**src/rtl/pulse_meter_pkg.sv**
```systemverilog
// Shared types for the pulse interval meter.
package pulse_meter_pkg;

    typedef enum logic [1:0] {
        IDLE    = 2'd0,
        MEASURE = 2'd1,
        STALLED = 2'd2
    } meter_state_t;

endpackage

```
**src/rtl/pulse_sync_edge.sv**
```systemverilog
// Two-flop synchronizer followed by a rising-edge detector for an asynchronous pulse level.
module pulse_sync_edge (
    input  logic clk,
    input  logic reset_n,
    input  logic async_in,
    output logic strobe
);

    logic meta_r;
    logic sync_r;
    logic prev_r;

    // Synchronizer chain plus one delayed copy for edge detection
    always_ff @(posedge clk or negedge reset_n) begin
        if (!reset_n) begin
            meta_r <= 1'b0;
            sync_r <= 1'b0;
            prev_r <= 1'b0;
        end else begin
            meta_r <= async_in;
            sync_r <= meta_r;
            prev_r <= sync_r;
        end
    end

    assign strobe = sync_r & ~prev_r;

endmodule

```
**src/rtl/pulse_interval_meter.sv**
```systemverilog
// Measures clk cycles between strobes on pulse_in and flags missing pulses with a timeout.
// Define PULSE_SYNC_EN to treat pulse_in as an asynchronous level (synchronized, rising edge).
module pulse_interval_meter
    import pulse_meter_pkg::*;
#(
    parameter int WIDTH   = 16,
    parameter int TIMEOUT = 50000
) (
    input  logic             clk,
    input  logic             reset_n,
    input  logic             enable,
    input  logic             pulse_in,
    output logic [WIDTH-1:0] period,
    output logic             period_valid,
    output logic             timeout
);

    localparam logic [WIDTH-1:0] TIMEOUT_C = WIDTH'(TIMEOUT);
    localparam logic [WIDTH-1:0] ONE_C     = {{(WIDTH-1){1'b0}}, 1'b1};
    localparam logic [WIDTH-1:0] ZERO_C    = {WIDTH{1'b0}};

    if ((TIMEOUT < 1) || (TIMEOUT > ((2 ** WIDTH) - 1))) begin : g_timeout_range
        $error("pulse_interval_meter: TIMEOUT must lie in 1 .. 2**WIDTH-1");
    end

    logic strobe_s;

`ifdef PULSE_SYNC_EN
    pulse_sync_edge u_sync (
        .clk      (clk),
        .reset_n  (reset_n),
        .async_in (pulse_in),
        .strobe   (strobe_s)
    );
`else
    assign strobe_s = pulse_in;
`endif

    meter_state_t     state_r;
    meter_state_t     state_nx_s;
    logic [WIDTH-1:0] count_r;
    logic [WIDTH-1:0] count_nx_s;
    logic [WIDTH-1:0] period_r;
    logic [WIDTH-1:0] period_nx_s;
    logic             valid_r;
    logic             valid_nx_s;
    logic             timeout_r;
    logic             timeout_nx_s;

    // Next-state, counter and output computation
    always_comb begin
        state_nx_s   = state_r;
        count_nx_s   = count_r;
        period_nx_s  = period_r;
        valid_nx_s   = 1'b0;
        timeout_nx_s = timeout_r;
        if (!enable) begin
            state_nx_s   = IDLE;
            count_nx_s   = ZERO_C;
            timeout_nx_s = 1'b0;
        end else begin
            case (state_r)
                IDLE: begin
                    if (strobe_s) begin
                        state_nx_s = MEASURE;
                        count_nx_s = ONE_C;
                    end else begin
                        state_nx_s = IDLE;
                    end
                end
                MEASURE: begin
                    // A strobe on the timeout cycle still counts as a valid interval
                    if (strobe_s) begin
                        period_nx_s = count_r;
                        valid_nx_s  = 1'b1;
                        count_nx_s  = ONE_C;
                    end else if (count_r == TIMEOUT_C) begin
                        state_nx_s   = STALLED;
                        timeout_nx_s = 1'b1;
                    end else begin
                        count_nx_s = count_r + ONE_C;
                    end
                end
                STALLED: begin
                    // Interval since the last pulse is unknown, so no period is reported
                    if (strobe_s) begin
                        state_nx_s   = MEASURE;
                        count_nx_s   = ONE_C;
                        timeout_nx_s = 1'b0;
                    end else begin
                        state_nx_s = STALLED;
                    end
                end
                default: begin
                    state_nx_s   = IDLE;
                    count_nx_s   = ZERO_C;
                    timeout_nx_s = 1'b0;
                end
            endcase
        end
    end

    // State, counter and output registers
    always_ff @(posedge clk or negedge reset_n) begin
        if (!reset_n) begin
            state_r   <= IDLE;
            count_r   <= ZERO_C;
            period_r  <= ZERO_C;
            valid_r   <= 1'b0;
            timeout_r <= 1'b0;
        end else begin
            state_r   <= state_nx_s;
            count_r   <= count_nx_s;
            period_r  <= period_nx_s;
            valid_r   <= valid_nx_s;
            timeout_r <= timeout_nx_s;
        end
    end

    assign period       = period_r;
    assign period_valid = valid_r;
    assign timeout      = timeout_r;

endmodule

```
**config.mk**
```make
export PLATFORM = asap7
export DESIGN_NAME = pulse_interval_meter
export DESIGN_NICKNAME = d
export VERILOG_FILES = /design/src/rtl/pulse_meter_pkg.sv /design/src/rtl/pulse_sync_edge.sv /design/src/rtl/pulse_interval_meter.sv
export SDC_FILE = /design/constraint.sdc
export NUM_CORES = 1
export LEC_CHECK = 0
export BUFFER_PORTS_ARGS = -buffer_cell BUFx2_ASAP7_75t_R
export CORE_MARGIN = 0.5
export CORE_UTILIZATION = 45
export CORNER = WC
export DETAILED_ROUTE_END_ITERATION = 6
export PLACE_DENSITY = 0.66
export SLEW_MARGIN = 15
export SYNTH_ARGS = -nofsm -noshare
export SYNTH_HDL_FRONTEND = slang
export SYNTH_SLANG_ARGS = --single-unit
```
**constraint.sdc**
```tcl
# times in ps, capacitances in fF
create_clock -name clk -period 930 [get_ports clk]
set_clock_uncertainty 10 [all_clocks]
set_input_delay 93 -clock clk [delete_from_list [all_inputs] [get_ports clk]]
set_output_delay 93 -clock clk [all_outputs]
set_load 5 [all_outputs]
```
==> impl_metrics.env, run 1 <==
export IMPL_reg2reg_from="count_r[0]"
export IMPL_area_growth_pct=18.45
export IMPL_fin_cells=288
export IMPL_cap_violations=0
export IMPL_finalHoldViolCount=0
export IMPL_grt_pass1_vias=1510
export IMPL_gp_congestion=0.5041
export IMPL_remaining_drc_errors=0
export IMPL_ant_nets=0
export IMPL_routedLengthm2_um=161
export IMPL_grt_overflow_total=0
export IMPL_dieArea_sq_um=74.37
export IMPL_leakagePower_uw=0.2839
export IMPL_fp_dieW_um=8.624
export IMPL_maxSlewHeadroom_pct=27.11
export IMPL_end_kind="flip-flop"
export IMPL_coreArea_sq_um=57.15
export IMPL_ys_seq_area_share_pct=52.17
export IMPL_dr_wl_m4_um=24
export IMPL_synthCells=175
export IMPL_crit_start="count_r[0]"
export IMPL_rsz0062_at_grt="false"
export IMPL_drt_iter0_markers=21
export IMPL_finalWirelength_um=388
export IMPL_placementRows=28
export IMPL_cts_buffer_depth=2
export IMPL_ctsHtreeMaxLevel=2
export IMPL_synth_ff_type="DFFASRHQNx1"
export IMPL_yosys_warnings=1
export IMPL_gr_usage_all_layers_pct=7.122
export IMPL_hp_class="in2reg"
export IMPL_synth_top_cells_by_area="DFFASRHQNx1 (52%), OA21x2 (7.0%), NAND2x1 (6.4%)"
export IMPL_setup_viol=0
export IMPL_cts_root_buf="BUFx2"
export IMPL_routedWlPerCell_um=1.347
export IMPL_ys_top_cells_by_count="DFFASRHQNx1 (36), INVx1 (27), NAND2x1 (19)"
export IMPL_crit_path_max_fanout=9
export IMPL_fillers=336
export IMPL_final_nets=236
export IMPL_crit_type="reg2reg"
export IMPL_synth_cell_type_count=30
export IMPL_synth_top_area_cell="DFFASRHQNx1"
export IMPL_crit_required_ps=969
export IMPL_placedCellCount=281
export IMPL_syn_cell_area_sq_um=26.16
export IMPL_ys_ff_latch=36
export IMPL_clock_sinks=36
export IMPL_grt_start_max_net_pins=37
export IMPL_status="finished, final reports clean"
export IMPL_ios=22
export IMPL_drive_above_1_share_pct=30.60
export IMPL_worst_pin_slew_ps=233.2
export IMPL_power_density_nw_per_um2=2596
export IMPL_worst_ir_drop_vdd_v=0.0005414
export IMPL_start_util_pct=45.77
export IMPL_grt_pass1_wl_um=671
export IMPL_layout_min_cycle_time_ps=538.6
export IMPL_postSynthAreaPerCell_sq_um=0.1495
export IMPL_yosysMostFrequentCell="DFFASRHQNx1"
export IMPL_cp_arrival_ps=577
export IMPL_cts_resized=0
export IMPL_worstHoldStart="enable"
export IMPL_worstSkewPairLatency_ps=77
export IMPL_start_kind="flip-flop"
export IMPL_first_pass_iters=3
export IMPL_cts_hold_buf=0
export IMPL_fin_tns_setup_ps=0
export IMPL_top_layer="M5"
export IMPL_fin_crit_sh_pct=57.92
export IMPL_numCtsBuffers=5
export IMPL_cts_setup_buffers=0
export IMPL_io_buffers=21
export IMPL_vias_per_cell=5.705
export IMPL_cts_tree="built"
export IMPL_slew_violations=0
export IMPL_hpwl_um=279.9
export IMPL_clk_pin_slew_ps=46
export IMPL_num_vias=1643
export IMPL_die_h_um=8.624
export IMPL_dr_wl_m3_um=189
export IMPL_insertedDiodeCount=0
export IMPL_clock_fmax_ghz=1.857
export IMPL_synth_async_reset_ratio_pct=100.0
export IMPL_synth_top_area_share_pct=52.17
==> per-layer routing <==
layer	track usage [%]	vias up
M1	-	648
M2	16.76	920
M3	13.26	57
M4	2.403	18
M5	2.795	0
M6	0	0
M7	0	-
==> area by class of cell <==
cell class	count	area, sq um	area share (%)
multi-input cells	104	10.63	34.31
repair buffers	22	1.604	5.176
well taps	56	1.633	5.271
inverters	27	1.181	3.812
flip-flops and latches	36	13.65	44.05
tie cells	36	1.575	5.082
clock buffers	7	0.7144	2.306
==> logic make-up (layout without fill, tap and decap cells) <==
kind of cell,Yosys count,after routing,share of synthesized area (%)
DFF,36,36,52.17
xor gates and xnor gates,4,4,2.508
other,1,36,0.1672
AOI/OAI and AO/OA,38,38,16.00
and+or+nand+nor,62,62,22.13
buffers and inverters,34,56,7.023
==> flip-flops by register name, summed over array words and instances, names as in the netlist <==
register / cells
count_r: 16
state_r: 2
period_valid: 1
timeout: 1
period: 16
==> metrics by stage <==
step / hold slack, ps / utilization [%] / power [uW] / setup WS (ps) / instance area (sq um)
2_1_floorplan: 54.75 / - / 56.09 / 436.5 / 27.69
3_3_place_gp: 92.32 / 52.96 / 60.34 / 407.8 / 30.27
3_5_place_dp: 92.78 / 52.96 / 60.52 / 401.2 / 30.27
4_1_cts: 31.08 / 54.21 / 81.18 / 390.8 / 30.98
5_1_grt: 27.59 / 54.21 / 83.68 / 383.8 / 30.98
6_report: 34.73 / 54.21 / 80.42 / 391.4 / 30.98
==> power by group <==
| part | leakage (uW) | switching, uW | internal (uW) | total [uW] |
|---|---|---|---|---|
| registers | 0.0771 | 3.50 | 32.1 | 35.7 |
| clock network | 0.0113 | 10.8 | 9.94 | 20.8 |
| logic | 0.195 | 14.0 | 9.78 | 24.0 |
==> cells in the final DEF (no fill, tap or decap), drive strengths merged <==
cell and n:
OA21 18, OR5 1, OA211 1, NOR2 1, OAI21 10, DFFASRHQN 36, XNOR2 2, OA31 1
AND4 4, AOI221 1, NAND2 19, OR3 8, AO32 1, AO21 6, AND2 10, OR2 3
OR4 5, BUF 29, XOR2 2, AND3 11, INV 27, TIEHI 36
==> path summary, 6_finish.rpt <==
path	end	slack, ps	cells after the start
max in group asynchronous	count_r[4]	811	1
setup / recovery	count_r[10]	391	5
hold / removal	state_r[1]	35	2
min in group asynchronous	period[2]	47	1
setup reg to reg	count_r[10]	391	5
hold reg to reg	period[6]	93	2
==> worst max-delay path: stages (launching register included) <==
cell and delay, ps:
DFFASRHQNx1 147, OR4x2 94, OR5x2 106, OR4x1 72, XOR2x2 56, AND2x4 26
Power figures use the tool's default switching activity.
==> run 2, diff against run 1 <==
--- a/config.mk
+++ b/config.mk
@@ -5,12 +5,13 @@
 export SDC_FILE = /design/constraint.sdc
 export NUM_CORES = 1
 export LEC_CHECK = 0
+export ABC_AREA = 1
 export BUFFER_PORTS_ARGS = -buffer_cell BUFx2_ASAP7_75t_R
 export CORE_MARGIN = 0.5
 export CORE_UTILIZATION = 45
 export CORNER = WC
 export DETAILED_ROUTE_END_ITERATION = 6
-export PLACE_DENSITY = 0.66
+export PLACE_DENSITY = 0.67
 export SLEW_MARGIN = 15
 export SYNTH_ARGS = -nofsm -noshare
 export SYNTH_HDL_FRONTEND = slang
==> constraint.sdc (replaced) <==
# times in ps, capacitances in fF
create_clock -name clk -period 460 [get_ports clk]
set_clock_uncertainty 10 [all_clocks]
set_input_delay 46 -clock clk [delete_from_list [all_inputs] [get_ports clk]]
set_output_delay 46 -clock clk [all_outputs]
set_load 5 [all_outputs]
==> impl_metrics.env, run 2 <==
export IMPL_status="complete, but fails checks"
export IMPL_violations="hold timing"
export IMPL_num_vias=2022
export IMPL_hp_class="in2async"
export IMPL_final_nets=294
export IMPL_grt_start_max_net_pins=37
export IMPL_gr_usage_all_layers_pct=7.914
export IMPL_final_seq_area_sq_um=13.65
export IMPL_hold_ws_ps=-3.590
export IMPL_postSynthAreaPerCell_sq_um=0.1378
export IMPL_area_growth_pct=17.89
export IMPL_cts_root_buf="BUFx2"
export IMPL_cts_buffer_depth=2
export IMPL_power_density_nw_per_um2=4091
export IMPL_finalWirelength_um=506
export IMPL_worst_ir_drop_vdd_v=0.001321
export IMPL_layout_min_cycle_time_ps=430.7
export IMPL_synth_top_cells_by_area="DFFASRHQNx1 (44%), NAND2x1 (7.7%), AND3x1 (5.7%)"
export IMPL_setup_viol=0
export IMPL_fin_crit_sh_pct=93.63
export IMPL_first_pass_iters=3
export IMPL_rsz0062_at_grt="false"
export IMPL_placementRows=30
export IMPL_finalHoldViolCount=12
export IMPL_maxSlewHeadroom_pct=22.78
export IMPL_yosys_warnings=1
export IMPL_worst_pin_slew_ps=247.1
export IMPL_dp_slack_ps=24.00
export IMPL_power_uw=148.1
export IMPL_ys_top_cells_by_count="DFFASRHQNx1 (36), INVx1 (34), NAND2x1 (27)"
export IMPL_vias_per_cell=5.777
export IMPL_crit_path_max_fanout=11
export IMPL_synth_async_reset_ratio_pct=100.0
export IMPL_leakagePower_uw=0.3676
export IMPL_synthCells=223
export IMPL_grt_pass1_vias=1917
export IMPL_ys_seq_area_share_pct=44.42
export IMPL_start_util_pct=46.21
export IMPL_fp_dieW_um=9.262
export IMPL_numCtsBuffers=5
export IMPL_drt_iter0_markers=23
export IMPL_io_buffers=21
export IMPL_clock_fmax_ghz=2.322
export IMPL_dieArea_sq_um=85.78
export IMPL_fin_tns_setup_ps=0
export IMPL_fillers=370
export IMPL_postLayoutCoreUtil_pct=54.47
export IMPL_end_kind="flip-flop"
export IMPL_worstSkewPairLatency_ps=77
export IMPL_remaining_drc_errors=0
export IMPL_grt_overflow_total=0
export IMPL_hpwl_um=376.4
export IMPL_slew_violations=0
export IMPL_ctsHtreeMaxLevel=2
export IMPL_cap_violations=0
export IMPL_ys_ff_latch=36
export IMPL_ios=22
export IMPL_grt_pass1_wl_um=876
export IMPL_die_h_um=9.262
export IMPL_synth_ff_type="DFFASRHQNx1"
export IMPL_multi_input_area_sq_um=14.32
export IMPL_setup_ws_ps=29.30
export IMPL_synth_cell_type_count=27
export IMPL_final_cell_mix="BUFx2 (36), DFFASRHQNx1 (36), TIEHIx1 (36)"
export IMPL_synth_top_area_share_pct=44.42
export IMPL_synth_top_area_cell="DFFASRHQNx1"
export IMPL_crit_type="reg2reg"
export IMPL_coreArea_sq_um=66.48
export IMPL_cp_arrival_ps=472
export IMPL_routedWlPerCell_um=1.446
export IMPL_syn_cell_area_sq_um=30.72
export IMPL_yosysMostFrequentCell="DFFASRHQNx1"
export IMPL_clock_sinks=36
export IMPL_gp_congestion=0.5241
export IMPL_crit_required_ps=501
export IMPL_drive_above_1_share_pct=23.79
export IMPL_cts_resized=0
export IMPL_insertedDiodeCount=0
export IMPL_ant_nets=0
export IMPL_start_kind="flip-flop"
export IMPL_clk_pin_slew_ps=50
export IMPL_cts_tree="built"
-- run 2: cell types whose count changed in the layout (fill, tap and decap cells not counted), sizes merged, moves of 5 or more --
| cell | before | now |
|---|---|---|
| NOR2 | 1 | 20 |
| AO21 | 6 | 19 |
| OA21 | 18 | 5 |
| INV | 27 | 39 |
| BUF | 29 | 40 |
| NAND2 | 19 | 29 |
| AND3 | 11 | 20 |
| OR3 | 8 | 1 |
| AOI21 | 0 | 6 |
| XOR2 | 2 | 8 |
| OAI22 | 0 | 5 |
-- run 2: cell families after synthesis --
logic type	share of synthesized area, %
buffers and inverters	8.828
DFF	44.42
xor gates and xnor gates	4.699
other	0.1424
AOI/OAI and AO/OA	16.47
and+or+nand+nor	25.44
-- run 2: path summary, 6_finish.rpt --
check	startpoint	to	slack [ps]	depth (start not counted)
worst max-delay path	count_r[1]	count_r[9]	29	9
worst min-delay path	reset_n	period[12]	-4	1
worst max register to register	count_r[1]	count_r[9]	29	9
worst min register to register	timeout	timeout	71	1
max in group asynchronous	reset_n	count_r[14]	381	1
min in group clk	enable	state_r[1]	21	4
-- run 2: what timing repair did --
item | in CTS | in global routing
endpoints found under the setup margin | 0 | 2
endpoints found under the hold margin | 1 | 0
setup buffers | 0 | 1
hold buffers | 1 | 0
-- run 2: per-stage QoR --
step | instance area [sq um] | std cells
6_report | 36.22 | 350
5_1_grt | 36.22 | 350
4_1_cts | 36.14 | 349
3_5_place_dp | 35.36 | 341
3_3_place_gp | 35.36 | 341
2_1_floorplan | 32.25 | 258
-- run 2: critical path, stage by stage, from the launching register on --
cell,delay [ps]
DFFASRHQNx1,125
AND2x2,50
NAND2x1,19
NOR2x1,27
INVx1,20
NOR2x1,23
AOI21x1,27
BUFx3,57
AOI21x1,26
NOR2x1,19
-- run 2: final cells by class --
cell class	instances	share of cell area, %
Tie cell	36	4.348
Sequential cell	36	37.68
Multi-Input combinational cell	139	39.53
Timing Repair Buffer	33	6.723
Tap cell	60	4.831
Clock buffer	7	1.973
Inverter	39	4.911
-- run 2: metal layers --
| metal | wire length [um] | track usage (%) | vias to the layer above | part of all wire (%) |
|---|---|---|---|---|
| M3 | 246 | 15.03 | 71 | 49 |
| M5 | 13 | 2.318 | 0 | 2.6 |
| M6 | 0 | 0 | 0 | 0 |
| M4 | 34 | 2.462 | 19 | 6.7 |
| M1 | - | - | 798 | - |
| M7 | 0 | 0 | - | 0 |
| M2 | 211 | 19.13 | 1134 | 42 |
-- run 2: power by group --
| group | leakage [uW] | internal [uW] | switching, uW | total (uW) |
|---|---|---|---|---|
| clock | 0.0113 | 20.1 | 23.1 | 43.2 |
| combinational | 0.288 | 17.6 | 30.3 | 48.2 |
| sequential | 0.0678 | 52.5 | 4.14 | 56.7 |
| total | 0.368 | 90.3 | 57.5 | 148 |
